--- src/rtl/mem_wb_stage.sv ---
// MEM/WB pipeline register with load extraction, writeback select and retire counter.
// Register-file write port is driven purely from the registered WB fields.
module mem_wb_stage #(
    parameter int XLEN      = 32,
    parameter int INSTRET_W = 64
) (
    input  logic                 clk,
    input  logic                 reset,
    input  logic                 stall,
    input  logic                 flush,
    input  logic                 in_valid,
    input  logic [4:0]           in_rd,
    input  logic                 in_reg_write,
    input  logic [1:0]           in_wb_sel,
    input  logic [XLEN-1:0]      in_alu_result,
    input  logic [XLEN-1:0]      in_pc_plus4,
    input  logic [XLEN-1:0]      in_load_word,
    input  logic [2:0]           in_funct3,
    output logic [4:0]           rd,
    output logic [XLEN-1:0]      rd_data,
    output logic                 we,
    output logic                 wb_valid,
    output logic [INSTRET_W-1:0] instret
);

    typedef struct packed {
        logic            valid;
        logic [4:0]      rd;
        logic            reg_write;
        logic [1:0]      wb_sel;
        logic [XLEN-1:0] alu;
        logic [XLEN-1:0] pc4;
        logic [XLEN-1:0] word;
        logic [2:0]      funct3;
    } wb_t;

    wb_t wb_q;
    wb_t wb_in;

    always_comb begin
        wb_in.valid     = in_valid;
        wb_in.rd        = in_rd;
        wb_in.reg_write = in_reg_write;
        wb_in.wb_sel    = in_wb_sel;
        wb_in.alu       = in_alu_result;
        wb_in.pc4       = in_pc_plus4;
        wb_in.word      = in_load_word;
        wb_in.funct3    = in_funct3;
    end

    always_ff @(posedge clk or posedge reset) begin
        if (reset) begin
            wb_q <= '0;
        end else if (flush) begin
            wb_q <= '0;
        end else if (!stall) begin
            wb_q <= wb_in;
        end
    end

    // The WB instruction retires on the edge it leaves the stage (advance or flush).
    always_ff @(posedge clk or posedge reset) begin
        if (reset) begin
            instret <= '0;
        end else if (wb_q.valid && (!stall || flush)) begin
            instret <= instret + INSTRET_W'(1);
        end
    end

    logic [1:0]      off;
    logic [7:0]      ld_byte;
    logic [15:0]     ld_half;
    logic [XLEN-1:0] load_val;
    logic [XLEN-1:0] sel_val;

    assign off = wb_q.alu[1:0];

    always_comb begin
        ld_byte = 8'h00;
        case (off)
            2'd0: ld_byte = wb_q.word[7:0];
            2'd1: ld_byte = wb_q.word[15:8];
            2'd2: ld_byte = wb_q.word[23:16];
            2'd3: ld_byte = wb_q.word[31:24];
            default: ld_byte = 8'h00;
        endcase
        // off[0] ignored: misaligned halfwords trap before reaching here.
        ld_half = off[1] ? wb_q.word[31:16] : wb_q.word[15:0];
        case (wb_q.funct3)
            3'b000:  load_val = {{(XLEN-8){ld_byte[7]}}, ld_byte};
            3'b100:  load_val = {{(XLEN-8){1'b0}}, ld_byte};
            3'b001:  load_val = {{(XLEN-16){ld_half[15]}}, ld_half};
            3'b101:  load_val = {{(XLEN-16){1'b0}}, ld_half};
            default: load_val = wb_q.word;
        endcase
    end

    always_comb begin
        case (wb_q.wb_sel)
            2'b01:   sel_val = load_val;
            2'b10:   sel_val = wb_q.pc4;
            default: sel_val = wb_q.alu;
        endcase
    end

    assign rd       = wb_q.rd;
    assign wb_valid = wb_q.valid;
    assign we       = wb_q.valid & wb_q.reg_write & (wb_q.rd != 5'd0);
    assign rd_data  = wb_q.valid ? sel_val : '0;

endmodule

--- config.mk ---
export PLATFORM = asap7
export DESIGN_NAME = mem_wb_stage
export DESIGN_NICKNAME = d
export VERILOG_FILES = /design/src/rtl/mem_wb_stage.sv
export SDC_FILE = /design/constraint.sdc
export NUM_CORES = 1
export LEC_CHECK = 0
export ABC_AREA = 1
export ABC_CLOCK_PERIOD_IN_PS = 315
export BUFFER_PORTS_ARGS = -buffer_cell BUFx2_ASAP7_75t_R
export CAP_MARGIN = 20
export CORE_MARGIN = 2
export CORE_UTILIZATION = 52
export CORNER = BC
export CTS_CLUSTER_SIZE = 14
export DETAILED_ROUTE_END_ITERATION = 8
export GPL_ROUTABILITY_DRIVEN = 0
export HOLD_SLACK_MARGIN = 8.0
export PLACE_DENSITY = 0.79
export SLEW_MARGIN = 5
export SYNTH_ARGS = -nofsm -noshare
export SYNTH_HDL_FRONTEND = slang
export SYNTH_SLANG_ARGS = --single-unit
--- constraint.sdc ---
# times in ps, capacitances in fF
create_clock -name clk -period 315 [get_ports clk]
set_input_delay 15.75 -clock clk [delete_from_list [all_inputs] [get_ports clk]]
set_output_delay 15.75 -clock clk [all_outputs]
set_load 0.5 [all_outputs]
**After elaboration in Yosys (flattened, before gate mapping)**

Cells that the tools add are included.

- Output and inout port bits: 103
- Logic and storage cells: 34
- Flip-flop bits (word level): 172

- Bitwise gates (word level): 2
- $add $sub $neg: 1
- Eq/ne operators: 9
- Multiplexer cells: 7
- Reductions and logical operators: 6

Operators by type and width:

| operator | count |
|---|---|
| $mux 108 | 2 |
| $pmux 32 s4 | 1 |
| $add 64x1->64 const B | 1 |
| $pmux 32 s2 | 1 |
| $mux 32 | 1 |
| $pmux 8 s4 | 1 |
| $mux 16 | 1 |
| $eq 2x2->1 const B | 3 |
| $eq 3x3->1 const B | 2 |
| $reduce_bool 5->1 | 1 |
| $eq 2x1->1 const B | 2 |
| $eq 3x1->1 const B | 1 |
| $logic_not 3->1 | 1 |
| $and 1x1->1 | 2 |
| $logic_not 2->1 | 1 |
| $ne 2x1->1 const B | 1 |
| $logic_and 1x1->1 | 1 |
| $logic_not 1->1 | 1 |
| $logic_or 1x1->1 | 1 |

**Depth between registers and ports, before layout**

Gate-level depths: netlist (run 1).

- Depth after elaboration: 5
- Gate-level depth with buffers: 10
- Gate-level depth less buffers: 10

**Least setup slack after synthesis (run 1)**

No wires, ideal clock.

- Kind: register to register
- Start: register instret[1]
- End: register instret[57]
- Period minus slack after synthesis: 220.3 ps
- Setup time: 14.7 ps
- Slack: 94.7 ps
- Required time: 300.3 ps
- Stages on the path, launching flop included: 9
- Path buffers: 0
- Data arrival time: 205.6 ps
- Cells stage by stage: DFFASRHQNx1 -> NOR2x1 -> NAND2x1 -> NOR2x1 -> NAND2x1 -> NOR2x1 -> NAND2x1 -> NOR2x1 -> XOR2x2

- Longest elaborated chain between the ends: 1

RTL lines:

| what | RTL line | RTL |
|---|---|---|
| start, declared | 23 | `output logic [INSTRET_W-1:0] instret` |
| start signal, assigned | 66 | `instret <= instret + INSTRET_W'(1);` |
| $add 64x1->64 | 66 |  |

Every way passes these cells.
A chain may end at the register's enable or synchronous reset.

**Worst setup path in the final report (run 1)**

- Start: register wb_q[1] (netlist bit)
- End: output port rd_data[25]

- Longest elaborated chain between the ends: 4

RTL lines:

| what | RTL line | RTL |
|---|---|---|
| start, declared | 37 | `wb_t wb_q;` |
| start signal, assigned | 57 | `wb_q <= wb_in;` |
| $eq 3x3->1, or another cell as far along | 89 | `case (wb_q.funct3)` |
| $pmux 32 s4 (*) | 89 |  |
| $pmux 32 s2 (*) | 99 | `case (wb_q.wb_sel)` |
| $mux 32 (*) | 109 | `assign rd_data = wb_q.valid ? sel_val : '0;` |
| end, declared | 20 | `output logic [XLEN-1:0] rd_data,` |

Mark *: on every way between the ends. The rest lies on a longest branch, timed or not.

==> run_results.csv, run 1 <==
group,metric,value,unit
timing,relSlewSlack,55.7,%
route,wl_m2,1330,um
route,drc,0,
route,final_antenna_net_count,0,
critical_path,critical_path_peak_fanout,16,
route,firstDrtPassIters,4,
power,p_leak,107,nW
route,num_vias,13500,
place,io_buffers,214,
cells_and_area,fin_nets,2000,
route,m3_length,2210,um
die,core,277,um^2
cts,root_buffer,"BUFx4",
grt,grt_pass1_vias,12000,
synthesis,ys_ff_latch,172,
cells_and_area,final_common_cell,"BUFx2",
route,routedWlPerCell,2.17,um
cts,htree_levels,4,
timing,setup_tns,0,ps
cells_and_area,fill_cells,1291,
power,power_density,8380,mW/mm^2
die,start_util,53.7,%
cells_and_area,drive_gt1_share,41.3,%
cts,cts_tree,"done",
power,total_power,1.73,mW
route,vias_per_cell,6.68,
timing,fin_crit_sh,96.7,%
timing,setup_viol,0,
cts,cts_resized,0,
timing,fmax,3280,MHz
run,max_cap_violations,0,
cells_and_area,seq_area,65.2,um^2
synthesis,syn-mean-instance-area,0.133,um^2
cells_and_area,layout_common_cells,"BUFx2, INVx1, DFFASRHQNx1, TIEHIx1, NOR2x1",
cts,clk-insertion-delay-late,64,ps
timing,finClkSkew,4.98,ps
place,dp_hpwl,3020,um
route,drt-initial-drc-count,360,
grt,grt_usage,11.5,%
hold_path,min_path_type,"primary input to register",
cts,cts_sinks,172,
critical_path,crit_type,"register to primary output",
die,die_area,437,um^2
timing,rsz0062_at_grt,"false",
synthesis,ys_warn_count,1,
cts,clk_pin_slew,15,ps
timing,final_max_slew_viol_count,0,
timing,hold_viol,0,
grt,grt_overflow,0,
timing,worst_slew_pin_slew,142,ps
die,die_w,20.9,um
synthesis,synth_cell_type_count,32,
outcome,status,"completed",
synthesis,syn_area,148,um^2
die,num_rows,61,
critical_path,crit_path_end_kind,"primary output",
cts,cts_buffers,17,
timing,period_needed,305,ps
cts,clk_path_buf_depth,2,
grt,grt_pass1_wl,6420,um
grt,grt_max_degree,100,
die,die_h,20.9,um
die,io_pins,215,
route,finalWirelength,4380,um
critical_path,cp-start-kind,"register",
synthesis,netlist_instances,1116,
cells_and_area,syn_to_final_growth,39.4,%
cells_and_area,diodes,0,
synthesis,synth-seq-area-share,43.9,%
critical_path,worst_ep_arrival_time,289,ps
critical_path,crit_required,299,ps
power,vdd_drop_max,5810,uV
route,routed-wl-m4,626,um
cells_and_area,multi_input_area,70.5,um^2
through the flow:
step	cells	worst slack (ps)	utilization [%]	hold WS, ps	instance area [um^2]
after CTS	1937	11.6	72.6	-26.4	201
after global placement	1581	58.1	62.4	37.7	173
after floorplan	1287	94.7	-	26.2	156
after detailed placement	1581	50.7	62.4	37.7	173
after global routing	2022	1.08	74.8	8.05	207
final	2022	10.5	74.8	10.0	207
cell type report:
class                      instances  area share [%]
clock buffer                      18            1.66
clock inverter                    13           0.535
inverter                         188            4.04
multi-input combinational        696            34.1
sequential                       172            31.5
tap                              122            1.72
tie                              172            3.63
timing repair buffer             641            22.8
final timing paths:
path                       startpoint          end  slack [ps]  cells past startpoint
max in group asynchronous       reset  instret[56]         225                      7
hold / removal                  stall      wb_q[5]          10                      3
setup reg to reg             wb_valid  instret[51]          70                      7
setup / recovery              wb_q[1]  rd_data[25]          10                      8
hold reg to reg              wb_q[42]     wb_q[42]          49                      2
min in group asynchronous       reset  instret[13]          14                      6
kinds of logic (layout without fill, tap and decap cells):
family / after synthesis / count (layout) / share of synthesized area, %
and+or+nand+nor: 393 / 393 / 24.3
xor gates and xnor gates: 36 / 36 / 3.89
buffers and inverters: 247 / 860 / 8.59
DFF: 172 / 172 / 43.9
AOI/OAI and AO/OA: 267 / 267 / 19.3
other: 1 / 172 / 0.0295
registers in the layout (all words and copies together) (netlist names):
register and flops:
wb_valid 1, rd 5, instret 64, wb_q 100
off 2
cell usage after synthesis (all sizes together):
master,instances,share of area (%)
AO22,17,1.5
OR5,1,0.079
NOR2,136,8.1
OA21,15,1.0
AOI22,24,2.4
OR4,6,0.41
AO221,6,0.59
NAND2,77,4.6
INV,188,5.6
AO21,119,7.0
OAI21,28,2.2
AND3,119,7.0
NAND3,6,0.74
AND2,37,2.2
NOR3,6,0.82
AOI21,47,3.7
AOI221,1,0.14
OA211,10,0.79
BUF,59,3.0
AND4,5,0.34
DFFASRHQN,172,44
TIEHI,1,0.029
XOR2,36,3.9
metal layers:
metal | share of wire (%) | track usage [%]
M6 | 0 | 0
M2 | 30 | 24.6
M5 | 4.8 | 3.81
M4 | 14 | 3.95
M3 | 51 | 23.7
M7 | 0 | 0
where the power goes:
part	internal [mW]	total, mW	switching, mW
Clock	0.328	0.667	0.339
Combinational	0.215	0.441	0.227
Sequential	0.595	0.626	0.0308
what timing repair did:
item | CTS | global route
pin swaps | 0 | 1
hold buffers | 324 | 85
setup buffers | 1 | 0
cloned | 0 | 0
setup endpoints to repair | 16 | 1
hold endpoints to repair | 159 | 82
worst max-delay path: stages (launching register included):
cell         delay, ps
DFFASRHQNx1         47
BUFx3               24
AND3x1              36
NAND2x1             10
NAND2x1             14
OA21x2              45
OAI21x1             15
AOI21x1             12
BUFx2               17
Power figures use the tool's default switching activity.
==> inputs of run 2 (changes only) <==
GPL_TIMING_DRIVEN = 0   (was not set)
==> run_results.csv, run 2 (synthesized netlist as in run 1, its figures left out) <==
group,metric,value,unit
outcome,status,"completed",
cells_and_area,diodes,0,
timing,setup_viol,0,
hold_path,min_path_cells,4,
critical_path,cp_num_cells,8,
route,num_vias,13800,
timing,fin_crit_sh,96.3,%
cts,cts_sinks,172,
critical_path,r2r-start,"wb_valid",
die,die_area,437,um^2
place,dp.cells,1625,
critical_path,critPathSlowestCell,"DFFASRHQNx1",
timing,finClkSkew,5.56,ps
grt,grt_pass1_wl,6620,um
cells_and_area,drive_gt1_share,42.2,%
power,p_sw_share,33.7,%
grt,m2_usage,24.8,%
cells_and_area,fin_nets,2027,
die,start_util,53.7,%
critical_path,reg2reg_depth,9,
cells_and_area,fill_cells,1285,
timing,worst_slew_pin_slew,156,ps
timing,final_max_slew_viol_count,0,
die,core,277,um^2
critical_path,crit_path_end_kind,"primary output",
power,seq_power_share,35.0,%
cells_and_area,layout_common_cells,"BUFx2, INVx1, DFFASRHQNx1, TIEHIx1, NOR2x1",
route,vias_per_cell,6.72,
grt,grt_overflow,0,
cells_and_area,syn_to_final_growth,41.1,%
cells_and_area,regMostFlops,"wb_q",
timing,relSlewSlack,51.3,%
power,p_int,1.19,mW
cts,clk_path_buf_depth,2,
cells_and_area,largest_reg_flops,100,
power,vdd_drop_max,3820,uV
power,p_comb_share,25.3,%
timing,setup_tns,0,ps
critical_path,crit_type,"register to primary output",
cts,clk_pin_slew,17,ps
critical_path,cp_cell_sequence,"INVx1 > NAND2x1 > INVx3 > NOR2x1 > BUFx2 > AO22x1 > OA21x2 > BUFx2",
critical_path,slowest_delay,39,ps
route,firstDrtPassIters,6,
die,die_w,20.9,um
grt,grt_pass1_vias,12200,
route,drt-initial-drc-count,318,
cts,cts_setup_buffers,0,
cells_and_area,layout.cells.non_filler,2050,
critical_path,path_buf_inv,4,
critical_path,cpMostUsedCell,"BUFx2",
cts,root_buffer,"BUFx4",
power,pwr-share-clk,39.7,%
cts,cts_tree,"done",
route,drc,0,
die,io_pins,215,
cells_and_area,fin_util,75.7,%
cells_and_area,final_common_cell,"BUFx2",
cts,htree_levels,4,
hold_path,min_to,"wb_q[2]",
power,p_leak,109,nW
timing,hold_viol,0,
critical_path,worst_ep_arrival_time,288,ps
place,dp_hpwl,3090,um
power,switchingPower,603,uW
die,die_h,20.9,um
critical_path,rrSetupSlack,60,ps
cells_and_area,seq_area,65.2,um^2
critical_path,critical_path_peak_fanout,10,
die,num_rows,61,
cts,clk-insertion-delay-late,65,ps
hold_path,hp-start,"stall",
grt,grt_max_degree,73,
critical_path,cp-start-kind,"register",
place,io_buffers,214,
power,power_density,8550,mW/mm^2
grt,grt-busiest-layer,"M3",
critical_path,path_delay_family,"buffers and inverters",
hold_path,min_path_type,"primary input to register",
run,max_cap_violations,0,
grt,grtUsagem4,4.51,%
cells_and_area,multi_input_area,70.5,um^2
critical_path,rr_endpoint,"instret[57]",
grt,grt.m3_usage,25.4,%
route,finalWirelength,4570,um
timing,period_needed,303,ps
timing,fmax,3300,MHz
timing,rsz0062_at_grt,"false",
route,routedWlPerCell,2.23,um
route,final_antenna_net_count,0,
critical_path,crit_required,299,ps
cts,cts_buffers,17,
grt,grt_usage,12.0,%
## run 2: changes by cell type in the layout (fill, tap and decap cells not counted), moves of 3 or more
cell    change
INVx3       -4
INVx2       -3
BUFx2      +39
BUFx6f      -5
BUFx3      -10
INVx4       +4
## run 2: how the worst max path moves through the flow
stage                     from  slack (ps)           to
floorplan           instret[1]          95  instret[57]
global placement         stall          69  instret[57]
detailed placement       stall          69  instret[57]
CTS                    wb_q[1]           2  rd_data[24]
global route            off[0]           3  rd_data[24]
finish                wb_q[99]          12   rd_data[7]
## run 2: timing repair
item	4_1_cts	5_1_grt
hold endpoints to repair	184	30
gates resized for setup	0	4
hold buffers	334	59
endpoints found under the setup margin	0	16
## run 2: routing by layer
layer	vias to the layer above	wire length, um
M7	-	0
M6	0	0
M5	0	239
M4	214	702
M3	1319	2300
M2	7217	1320
M1	5022	-
## run 2: cell type report
cell class	instances	area share, %
multi-input cells	696	33.7
clock inverters	11	0.480
tie cells	172	3.59
plain buffers	59	2.12
clock buffers	21	1.90
well taps	122	1.70
repair buffers	609	21.4
flip-flops and latches	172	31.1
inverters	188	4.01
## run 2: through the flow
| step | hold WS [ps] | total power, mW | worst slack, ps | area [um^2] |
|---|---|---|---|---|
| global route | 7.89 | 1.83 | 2.94 | 210 |
| floorplan | 26.2 | 0.883 | 94.7 | 156 |
| CTS | -25.5 | 1.76 | 2.42 | 205 |
| finish | 9.68 | 1.79 | 11.7 | 210 |
| global placement | 37.5 | 0.969 | 69.1 | 175 |
| detailed placement | 30.7 | 0.975 | 68.9 | 176 |
## run 2: worst min-delay path: stages
cell and delay (ps):
BUFx2 13, BUFx2 20, OA211x2 24, BUFx2 13
## run 2: power groups by stage
| stage | Sequential [mW] | Clock, mW | Combinational, mW |
|---|---|---|---|
| floorplan | 0.636 | 0 | 0.247 |
| global placement | 0.640 | 0 | 0.329 |
| detailed placement | 0.639 | 0 | 0.336 |
| CTS | 0.626 | 0.712 | 0.422 |
| global route | 0.628 | 0.735 | 0.469 |
| finish | 0.627 | 0.711 | 0.453 |
==> inputs of run 3 (changes only) <==
ABC_CLOCK_PERIOD_IN_PS = 240   (was 315)
clock period = 240 ps   (was 315 ps; I/O delays follow)
==> run_results.csv, run 3 (synthesized netlist as in run 1, its figures left out) <==
group,metric,value,unit
grt,grt_overflow,0,
route,wl_m2,1360,um
timing,period_needed,267,ps
timing,finClkSkew,7.36,ps
outcome,status,"complete, but fails checks",
route,num_vias,14500,
cts,htree_levels,4,
cts,clk_pin_slew,22,ps
timing,fmax,3750,MHz
route,finalWirelength,4900,um
cts,clk-insertion-delay-late,67,ps
timing,worst_slack,-26.9,ps
outcome,violations,"setup timing",
die,num_rows,61,
cells_and_area,fill_cells,1180,
critical_path,worst_ep_arrival_time,255,ps
timing,relSlewSlack,52.4,%
timing,fin_crit_sh,111,%
cells_and_area,layout_common_cells,"BUFx2, INVx1, DFFASRHQNx1, TIEHIx1, NOR2x1",
place,dp_hpwl,3090,um
power,total_power,2.42,mW
critical_path,slowest_delay,43,ps
die,die_w,20.9,um
die,io_pins,215,
hold_path,min_path_type,"primary input to register",
timing,setup_viol,32,
die,start_util,53.7,%
timing,final_max_slew_viol_count,0,
run,max_cap_violations,0,
die,die_area,437,um^2
critical_path,cp-start-kind,"register",
route,drt-initial-drc-count,333,
cells_and_area,drive_gt1_share,45.3,%
route,final_antenna_net_count,0,
cts,clk_path_buf_depth,2,
grt,grt_max_degree,73,
cts,root_buffer,"BUFx4",
grt,grt_usage,12.5,%
place,pre_cts_ws,-5.12,ps
power,p_leak,118,nW
power,power_density,11100,mW/mm^2
die,core,277,um^2
route,m3_length,2510,um
critical_path,crit_path_end_kind,"primary output",
cells_and_area,diodes,0,
timing,rsz0062_at_grt,"true",
grt,grt_pass1_vias,12500,
cells_and_area,regMostFlops,"wb_q",
cells_and_area,final_common_cell,"BUFx2",
power,vdd_drop_max,5920,uV
route,routed-wl-m4,751,um
critical_path,critical_path_peak_fanout,10,
cts,cts_sinks,172,
cts,cts_tree,"done",
timing,worst_slew_pin_slew,152,ps
die,die_h,20.9,um
critical_path,critPathSlowestCell,"DFFASRHQNx1",
critical_path,crit_type,"register to primary output",
place,io_buffers,214,
route,firstDrtPassIters,4,
route,routedWlPerCell,2.30,um
cells_and_area,seq_area,65.2,um^2
cells_and_area,largest_reg_flops,100,
route,vias_per_cell,6.80,
critical_path,cp_cell_sequence,"BUFx6f > NAND2x2 > OAI21x1 > NAND2x1 > NAND2x1 > OA21x2 > BUFx12f > OAI21x1 > AOI21x1 > BUFx3",
cells_and_area,fin_nets,2108,
route,drc,0,
critical_path,crit_required,228,ps
route,highest_layer,"M7",
timing,hold_viol,0,
cts,cts_buffers,17,
cells_and_area,multi_input_area,71.4,um^2
grt,grt_pass1_wl,6850,um
cells_and_area,syn_to_final_growth,46.7,%
-- run 3: final timing paths --
path | startpoint | endpoint | slack, ps | cells past startpoint
setup / recovery | off[1] | rd_data[27] | -27 | 10
hold / removal | in_load_word[27] | wb_q[30] | 14 | 7
setup reg to reg | wb_valid | instret[31] | 7 | 8
hold reg to reg | instret[63] | instret[63] | 52 | 1
max in group asynchronous | reset | instret[54] | 154 | 7
min in group asynchronous | reset | rd[3] | 15 | 7
-- run 3: power by group --
group | leakage [nW] | total (mW) | internal [mW] | switching [mW]
logic | 94.8 | 0.656 | 0.328 | 0.328
registers | 18.5 | 0.823 | 0.782 | 0.0417
clock network | 4.52 | 0.944 | 0.489 | 0.455
-- run 3: repair_timing --
item | 4_1_cts | 5_1_grt
hold buffers | 339 | 109
pin swaps | 8 | 22
gates resized for setup | 52 | 21
hold endpoints to repair | 281 | 33
setup endpoints to repair | 35 | 43
gates cloned | 1 | 1
setup buffers | 18 | 7
-- run 3: critical path: cells and delay by family, from the launching register on --
family	cells	cell delay (ps)
buf+inv	3	51
compound gates	4	56
simple gates	3	33
flops	1	43
-- run 3: stage by stage --
stage	hold WS (ps)	setup TNS (ps)	cell area (um^2)	util [%]	cells
after global routing	13.6	-825	218	78.7	2131
after global placement	33.8	-2.18	175	63.3	1623
after detailed placement	27.0	-5.12	176	63.5	1625
final	14.0	-632	218	78.7	2131
after CTS	-30.1	-504	209	75.4	2014
after floorplan	22.5	0	156	-	1287
-- run 3: per-layer routing --
metal,vias up,GRT usage [%]
M7,-,0.103
M6,6,0.0138
M3,1496,27.4
M4,255,4.55
M1,5183,-
M2,7546,24.8
M5,6,3.78
-- run 3: layout make-up --
class                   count  area share (%)
multi-input cells         696            32.8
flip-flops and latches    172            29.9
repair buffers            691            23.8
inverters                 188            3.89
tie cells                 172            3.45
plain buffers              58            2.24
clock buffers              21            1.83
well taps                 122            1.63
clock inverters            11           0.462
